===== config.mk =====
export PLATFORM = ihp-sg13g2
export DESIGN_NAME = fast_frame_serializer_flat
export DESIGN_NICKNAME = d
export VERILOG_FILES = /design/src/rtl/fast_frame_serializer_if.sv /design/src/rtl/fast_frame_serializer.sv /design/src/flat_wrapper.sv
export SDC_FILE = /design/constraint.sdc
export NUM_CORES = 1
export LEC_CHECK = 0
export BUFFER_PORTS_ARGS = -buffer_cell sg13g2_buf_2
export CORE_UTILIZATION = 35
export DETAILED_ROUTE_END_ITERATION = 8
export GPL_TIMING_DRIVEN = 0
export PLACE_DENSITY = 0.63
export SLEW_MARGIN = 20
export SYNTH_ARGS = -nofsm -noshare
export SYNTH_HDL_FRONTEND = slang
export SYNTH_SLANG_ARGS = --single-unit

===== constraint.sdc =====
create_clock -name clk -period 1.55 [get_ports clk]
set_input_delay 0.155 -clock clk [delete_from_list [all_inputs] [get_ports clk]]
set_output_delay 0.155 -clock clk [all_outputs]
set_load 0.05 [all_outputs]

===== src/rtl/fast_frame_serializer_if.sv =====
// Byte-stream bundle between the encode pipeline, fast_frame_serializer and the transmit path.
// The serializer takes the slave modport; the producer/consumer side takes master.
interface fast_frame_serializer_if #(
   parameter int CH_NUM    = 3,
   parameter int MSG_BYTES = 33,
   parameter int LEN_BITS  = 6
);
   logic                            message_en_in;
   logic [CH_NUM*MSG_BYTES*8-1:0]   message_fast_in;
   logic [CH_NUM*LEN_BITS-1:0]      length_fast_in;
   logic                            byte_ready_in;
   logic [7:0]                      byte_out;
   logic                            byte_valid_out;
   logic                            sof_out;
   logic                            eof_out;
   logic                            busy_out;
   logic                            len_err_out;
   logic [15:0]                     drop_cnt_out;

   modport slave (
      input  message_en_in, message_fast_in, length_fast_in, byte_ready_in,
      output byte_out, byte_valid_out, sof_out, eof_out, busy_out, len_err_out, drop_cnt_out
   );

   modport master (
      output message_en_in, message_fast_in, length_fast_in, byte_ready_in,
      input  byte_out, byte_valid_out, sof_out, eof_out, busy_out, len_err_out, drop_cnt_out
   );
endinterface


===== src/rtl/fast_frame_serializer.sv =====
// Serialises one captured multi-channel FAST packet into HEAD, (LEN, BODY...)*, [CSUM], ETX bytes.
// Optional checksum byte enabled by defining FAST_CHECKSUM_EN.
module fast_frame_serializer #(
   parameter int          CH_NUM    = 3,
   parameter int          MSG_BYTES = 33,
   parameter int          LEN_BITS  = 6,
   parameter logic [7:0]  HEAD_BYTE = 8'h02,
   parameter logic [7:0]  ETX_BYTE  = 8'h03
) (
   input logic                   clk,
   input logic                   rst,
   fast_frame_serializer_if.slave bus
);
   localparam int                  CH_W    = (CH_NUM > 1) ? $clog2(CH_NUM) : 1;
   localparam logic [LEN_BITS-1:0] MSG_MAX = LEN_BITS'(MSG_BYTES);

   typedef enum logic [2:0] {
      IDLE,
      HEAD,
      LEN,
      BODY,
`ifdef FAST_CHECKSUM_EN
      CSUM,
`endif
      ETX
   } state_t;

   state_t               state_reg, state_next;
   logic [CH_W-1:0]      ch_reg, ch_next;
   logic [LEN_BITS-1:0]  idx_reg, idx_next;
   logic                 len_err_reg;
   logic [15:0]          drop_cnt_reg;

   logic [7:0]           msg_reg [CH_NUM][MSG_BYTES];
   logic [LEN_BITS-1:0]  len_reg [CH_NUM];

   logic [7:0]           raw_msg   [CH_NUM][MSG_BYTES];
   logic [LEN_BITS-1:0]  clamp_len [CH_NUM];
   logic [CH_NUM-1:0]    over_len;

   logic                 capture;
   logic                 hs;
   logic [7:0]           byte_mux;
   logic                 first_found, next_found;
   logic [CH_W-1:0]      first_ch, next_ch;

`ifdef FAST_CHECKSUM_EN
   logic [7:0]           csum_reg, csum_next;
`endif

   // Slice the flat input buses; byte 0 of a channel is the most significant byte of its slice.
   genvar gi, gj;
   generate
      for (gi = 0; gi < CH_NUM; gi++) begin : g_ch
         logic [LEN_BITS-1:0] raw_len;
         assign raw_len       = bus.length_fast_in[gi*LEN_BITS +: LEN_BITS];
         assign over_len[gi]  = (raw_len > MSG_MAX);
         assign clamp_len[gi] = over_len[gi] ? MSG_MAX : raw_len;
         for (gj = 0; gj < MSG_BYTES; gj++) begin : g_byte
            assign raw_msg[gi][gj] = bus.message_fast_in[gi*MSG_BYTES*8 + (MSG_BYTES-1-gj)*8 +: 8];
         end
      end
   endgenerate

   assign capture = (state_reg == IDLE) && bus.message_en_in;
   assign hs      = (state_reg != IDLE) && bus.byte_ready_in;

   // Lowest nonzero channel overall, and lowest nonzero channel above the current one.
   always_comb begin
      first_found = 1'b0;
      first_ch    = '0;
      next_found  = 1'b0;
      next_ch     = '0;
      for (int i = CH_NUM-1; i >= 0; i--) begin
         if (len_reg[i] != '0) begin
            first_found = 1'b1;
            first_ch    = CH_W'(i);
            if (CH_W'(i) > ch_reg) begin
               next_found = 1'b1;
               next_ch    = CH_W'(i);
            end
         end
      end
   end

   always_comb begin
      state_next = state_reg;
      ch_next    = ch_reg;
      idx_next   = idx_reg;
      byte_mux   = 8'h00;
      case (state_reg)
         IDLE: begin
            if (bus.message_en_in) begin
               state_next = HEAD;
               ch_next    = '0;
            end
         end
         HEAD: begin
            byte_mux = HEAD_BYTE;
            if (hs) begin
               if (first_found) begin
                  ch_next    = first_ch;
                  state_next = LEN;
               end else begin
`ifdef FAST_CHECKSUM_EN
                  state_next = CSUM;
`else
                  state_next = ETX;
`endif
               end
            end
         end
         LEN: begin
            byte_mux = 8'(len_reg[ch_reg]);
            if (hs) begin
               state_next = BODY;
               idx_next   = '0;
            end
         end
         BODY: begin
            byte_mux = msg_reg[ch_reg][idx_reg];
            if (hs) begin
               // Clamped length never reaches 2^LEN_BITS, so idx+1 cannot wrap.
               if ((idx_reg + LEN_BITS'(1)) == len_reg[ch_reg]) begin
                  if (next_found) begin
                     ch_next    = next_ch;
                     state_next = LEN;
                  end else begin
`ifdef FAST_CHECKSUM_EN
                     state_next = CSUM;
`else
                     state_next = ETX;
`endif
                  end
               end else begin
                  idx_next = idx_reg + LEN_BITS'(1);
               end
            end
         end
`ifdef FAST_CHECKSUM_EN
         CSUM: begin
            byte_mux = csum_reg;
            if (hs) state_next = ETX;
         end
`endif
         ETX: begin
            byte_mux = ETX_BYTE;
            if (hs) state_next = IDLE;
         end
         default: state_next = IDLE;
      endcase
   end

`ifdef FAST_CHECKSUM_EN
   always_comb begin
      csum_next = csum_reg;
      if (capture) begin
         csum_next = 8'h00;
      end else if (hs && (state_reg == LEN || state_reg == BODY)) begin
         csum_next = csum_reg ^ byte_mux;
      end
   end
`endif

   always_ff @(posedge clk) begin
      if (rst) begin
         state_reg    <= IDLE;
         ch_reg       <= '0;
         idx_reg      <= '0;
         len_err_reg  <= 1'b0;
         drop_cnt_reg <= '0;
`ifdef FAST_CHECKSUM_EN
         csum_reg     <= 8'h00;
`endif
      end else begin
         state_reg <= state_next;
         ch_reg    <= ch_next;
         idx_reg   <= idx_next;
`ifdef FAST_CHECKSUM_EN
         csum_reg  <= csum_next;
`endif
         if (capture) len_err_reg <= |over_len;
         if (bus.message_en_in && state_reg != IDLE && drop_cnt_reg != 16'hFFFF)
            drop_cnt_reg <= drop_cnt_reg + 16'd1;
      end
   end

   // Packet payload holding registers; only meaningful once captured, so no reset.
   always_ff @(posedge clk) begin
      if (capture) begin
         for (int i = 0; i < CH_NUM; i++) begin
            len_reg[i] <= clamp_len[i];
            for (int j = 0; j < MSG_BYTES; j++) begin
               msg_reg[i][j] <= raw_msg[i][j];
            end
         end
      end
   end

   assign bus.byte_out       = byte_mux;
   assign bus.byte_valid_out = (state_reg != IDLE);
   assign bus.sof_out        = (state_reg == HEAD);
   assign bus.eof_out        = (state_reg == ETX);
   assign bus.busy_out       = (state_reg != IDLE);
   assign bus.len_err_out    = len_err_reg;
   assign bus.drop_cnt_out   = drop_cnt_reg;

endmodule


===== src/flat_wrapper.sv =====
// flat-port wrapper written by rule: the top's interface ports become plain ports
module fast_frame_serializer_flat 
#(
   parameter int          CH_NUM    = 3,
   parameter int          MSG_BYTES = 33,
   parameter int          LEN_BITS  = 6,
   parameter logic [7:0]  HEAD_BYTE = 8'h02,
   parameter logic [7:0]  ETX_BYTE  = 8'h03
)
  (clk, rst, bus_message_en_in, bus_message_fast_in, bus_length_fast_in, bus_byte_ready_in, bus_byte_out, bus_byte_valid_out, bus_sof_out, bus_eof_out, bus_busy_out, bus_len_err_out, bus_drop_cnt_out);
  fast_frame_serializer_if #(.CH_NUM(CH_NUM), .MSG_BYTES(MSG_BYTES), .LEN_BITS(LEN_BITS)) bus_i ();
  input logic clk;
  input logic rst;
  input wire logic [$bits(bus_i.message_en_in)-1:0] bus_message_en_in;
  input wire logic [$bits(bus_i.message_fast_in)-1:0] bus_message_fast_in;
  input wire logic [$bits(bus_i.length_fast_in)-1:0] bus_length_fast_in;
  input wire logic [$bits(bus_i.byte_ready_in)-1:0] bus_byte_ready_in;
  output wire logic [$bits(bus_i.byte_out)-1:0] bus_byte_out;
  output wire logic [$bits(bus_i.byte_valid_out)-1:0] bus_byte_valid_out;
  output wire logic [$bits(bus_i.sof_out)-1:0] bus_sof_out;
  output wire logic [$bits(bus_i.eof_out)-1:0] bus_eof_out;
  output wire logic [$bits(bus_i.busy_out)-1:0] bus_busy_out;
  output wire logic [$bits(bus_i.len_err_out)-1:0] bus_len_err_out;
  output wire logic [$bits(bus_i.drop_cnt_out)-1:0] bus_drop_cnt_out;
  assign bus_i.message_en_in = bus_message_en_in;
  assign bus_i.message_fast_in = bus_message_fast_in;
  assign bus_i.length_fast_in = bus_length_fast_in;
  assign bus_i.byte_ready_in = bus_byte_ready_in;
  assign bus_byte_out = bus_i.byte_out;
  assign bus_byte_valid_out = bus_i.byte_valid_out;
  assign bus_sof_out = bus_i.sof_out;
  assign bus_eof_out = bus_i.eof_out;
  assign bus_busy_out = bus_i.busy_out;
  assign bus_len_err_out = bus_i.len_err_out;
  assign bus_drop_cnt_out = bus_i.drop_cnt_out;
  fast_frame_serializer #(.CH_NUM(CH_NUM), .MSG_BYTES(MSG_BYTES), .LEN_BITS(LEN_BITS), .HEAD_BYTE(HEAD_BYTE), .ETX_BYTE(ETX_BYTE)) u_core (.clk(clk), .rst(rst), .bus(bus_i));
endmodule

==> impl_results.md <==
* Final hold vios at 0
* Unrepaired setup endpoints after global routing: yes
* Number of synthesized register bits at 840
* Vias at 35500
* Least-Margin Pin Slew at 0.554 ns
* # fillers at 9928
* CTS buffer count at 122
* Commonest non-fill, non-tap cells in the layout: buf_2, mux2_1, tiehi, dfrbpq_1, dlygate4sd3_1
* Leakage power at 6.90 uW
* CP max FO at 7
* P_sw at 15800 uW
* Period minus WS final at 2.55 ns
* Max reg flops at 792
* Slew Viols, Final at 0
* Clk sink count at 840
* Crit path max-delay cell type: nand4_1
* Skew-Pair Late Insertion Delay at 0.37 ns
* Failing checks: fanout limit, setup timing
* Setup Viol. Count Final at 21
* Share of post-route cells with drive strength above 1 at 24.8%
* Multi-input logic area at 28300 sq um
* Initial drt markers at 3407
* Power share of the clock group at 25.4%
* HPWL Detailed at 226 mm
* Status: finished with violations
* Switching Share at 21.2%
* NumNets Final at 6557
* TritonCTS clock tree: done
* Antenna violations before repair at 8
* Syn Inst Count at 2827
* Mapped Area at 71600 sq um
* Post-DRT Antenna Nets at 0
* Largest net degree at the start of global routing at 17
* Max-fanout violation count at 2
* Routed length per instance at 51.6 um
* Clock Skew at 0.0123 ns
* Vias in the first global route at 35600
* Total GRT Usage at 15.6%
* Worst path buffer plus inverter count at 6
* Synthesis-to-finish area growth at 56.5%
* Post-route worst setup slack at -0.996 ns
* Arr. time, crit path at 2.39 ns
* CTS H-Tree Depth at 4
* Die width at 487 um
* Most common cell after layout, fill and taps aside: buf_2
* DIE HEIGHT at 487 um
* RePlAce Congestion at 0.607
* FF/Latch Area at 41200 sq um
* Tcrit/Tclk final at 164%
* # Max-Cap Violations at 0
* Initial Util at 35.3%
* Comb pwr share at 20.0%
* Setup WS pre-CTS at -2.90 ns
* Die area at 238000 sq um
* Internal power at 58600 uW
* Core region area at 203000 sq um
* Hold crit path type: input pin to flop
* I/O pin count at 843
* Power Density at 664 nW/um^2
* Reg clk slew, reported paths at 0.03 ns
* TAP cells at 0
* CP max stage delay at 0.35 ns
* Critical path class: flop to output port
* Sequential share of power at 54.6%
* Final core occ at 55.2%
* Critical Path RT at 1.39 ns
* Cell Rows at 119
* DR DRC count at 0
* Total congestion overflow at 0
* First-pass GRT wire length at 381 mm
* CTS Buffer Depth at 3
* CP Launch Type: flop
* Rel. slew slack at 77.9%
* Port-buffer cells at 837
* Yosys Warn Count at 3
* CP Cell Sequence: buf_8, buf_16, buf_1, buf_2, nor2b_2, and2_1, buf_4, a22oi_1, nand4_1, and2_1, a221oi_1, o21ai_1, buf_8
* TritonRoute pass-1 iters at 7
* Top delay family on crit path: simple AND/OR/NAND/NOR gates
* Routed WL at 297 mm
* Peak supply drop at 17.4 mV
* Seq/Total Area, Yosys at 57.4%
* CTS root buf: buf_16
* Syn_area_per_cell at 25.3 sq um
* Via/cell ratio at 6.16
* Synth unique cells at 34
* Crit end category: output port
* Peak Freq at 393 MHz
-- path summary, 6_finish.rpt --
check | to | slack (ns) | start | depth (start not counted)
setup reg to reg | u_core.idx_reg[2] | -0.36 | flop | 15
hold / removal | u_core.state_reg[2] | 0.13 | bus_byte_ready_in | 4
setup / recovery | bus_byte_out[1] | -1.0 | u_core.idx_reg[0] | 13
hold reg to reg | u_core.len_reg[1][2] | 0.30 | u_core.len_reg[1][2] | 2
-- Yosys cell counts (all sizes together) --
cell    instances  share of area (%)
and3            2              0.035
xnor2          17               0.34
mux4          128                6.8
a21oi          81                1.0
nand2          71               0.72
and2           39               0.49
mux2          918                 23
a221oi         43               0.87
a21o           10               0.18
a22oi          56               0.85
or4             7               0.14
nor2b          14               0.18
dfrbpq        840                 57
o21ai          95                1.2
or3             5              0.089
nor4           13               0.20
nand3b          5              0.089
nor2           67               0.69
nor3           33               0.43
inv            35               0.27
tiehi           1              0.010
or2             7              0.089
nand4          22               0.33
nand3          38               0.48
buf           229                3.1
nand2b         48               0.61
and4            3              0.061
-- per-stage QoR --
step	hold WS (ns)	setup TNS, ns	cells	cell area [sq um]	total power (uW)
2_1_floorplan	0.251	-0.0294	3666	78200	47700
3_3_place_gp	0.288	-124.49	4503	85800	52300
3_5_place_dp	0.293	-318.25	4692	87200	53000
4_1_cts	0.00631	-10.73	5725	111000	73600
5_1_grt	0.0412	-13.74	5756	112000	76200
6_report	0.134	-11.32	5756	112000	74400
-- cell families (layout without fill, tap and decap cells) --
family / after synthesis / count (layout) / share of synthesized area, %
AOI/OAI and AO/OA: 285 / 285 / 4.13
muxes: 1046 / 1046 / 30.1
DFF: 840 / 840 / 57.4
other: 1 / 848 / 0.0101
and+or+nand+nor: 374 / 374 / 4.64
xor gates and xnor gates: 17 / 17 / 0.344
buffers and inverters: 264 / 2346 / 3.37
-- area by class of cell --
type	count	area share, %
Sequential cell	840	36.7
Buffer	220	3.28
Multi-Input combinational cell	1722	25.2
Clock buffer	129	5.22
Inverter	35	0.176
Tie cell	840	5.44
Timing Repair Buffer	1962	23.9
Antenna cell	8	0.0389
-- metal layers --
layer / GRT usage (%) / wire length (um) / vias to the layer above
Metal4: 2.30 / 22600 / 90
Metal5: 0.129 / 1280 / -
Metal2: 35.5 / 140000 / 17300
Metal1: - / - / 16300
Metal3: 25.5 / 133000 / 1787
-- power groups by stage --
stage / sequential (uW) / combinational, uW / clock, uW
floorplan: 39600 / 8060 / 0
global placement: 40500 / 11800 / 0
detailed placement: 40700 / 12300 / 0
CTS: 40500 / 14300 / 18800
global route: 41000 / 15600 / 19600
finish: 40600 / 14900 / 18900
-- what timing repair did --
item / 4_1_cts / 5_1_grt
hold endpoints to repair: 811 / 0
hold buffers: 820 / 0
resized for setup: 536 / 107
setup buffers: 89 / 30
setup endpoints to repair: 810 / 491
pin swaps: 66 / 46
cloned: 0 / 0
-- worst register-to-register path: cells and delay by family (launching register included) --
family	cells	stage delay (ns)
AND/OR/NAND/NOR	3	0.32
AO/OA/AOI/OAI	2	0.20
XOR/XNOR	1	0.12
buffers and inverters	8	0.73
multiplexers	1	0.21
flip-flops	1	0.19
Note: power is estimated with default switching activity, not from simulation.
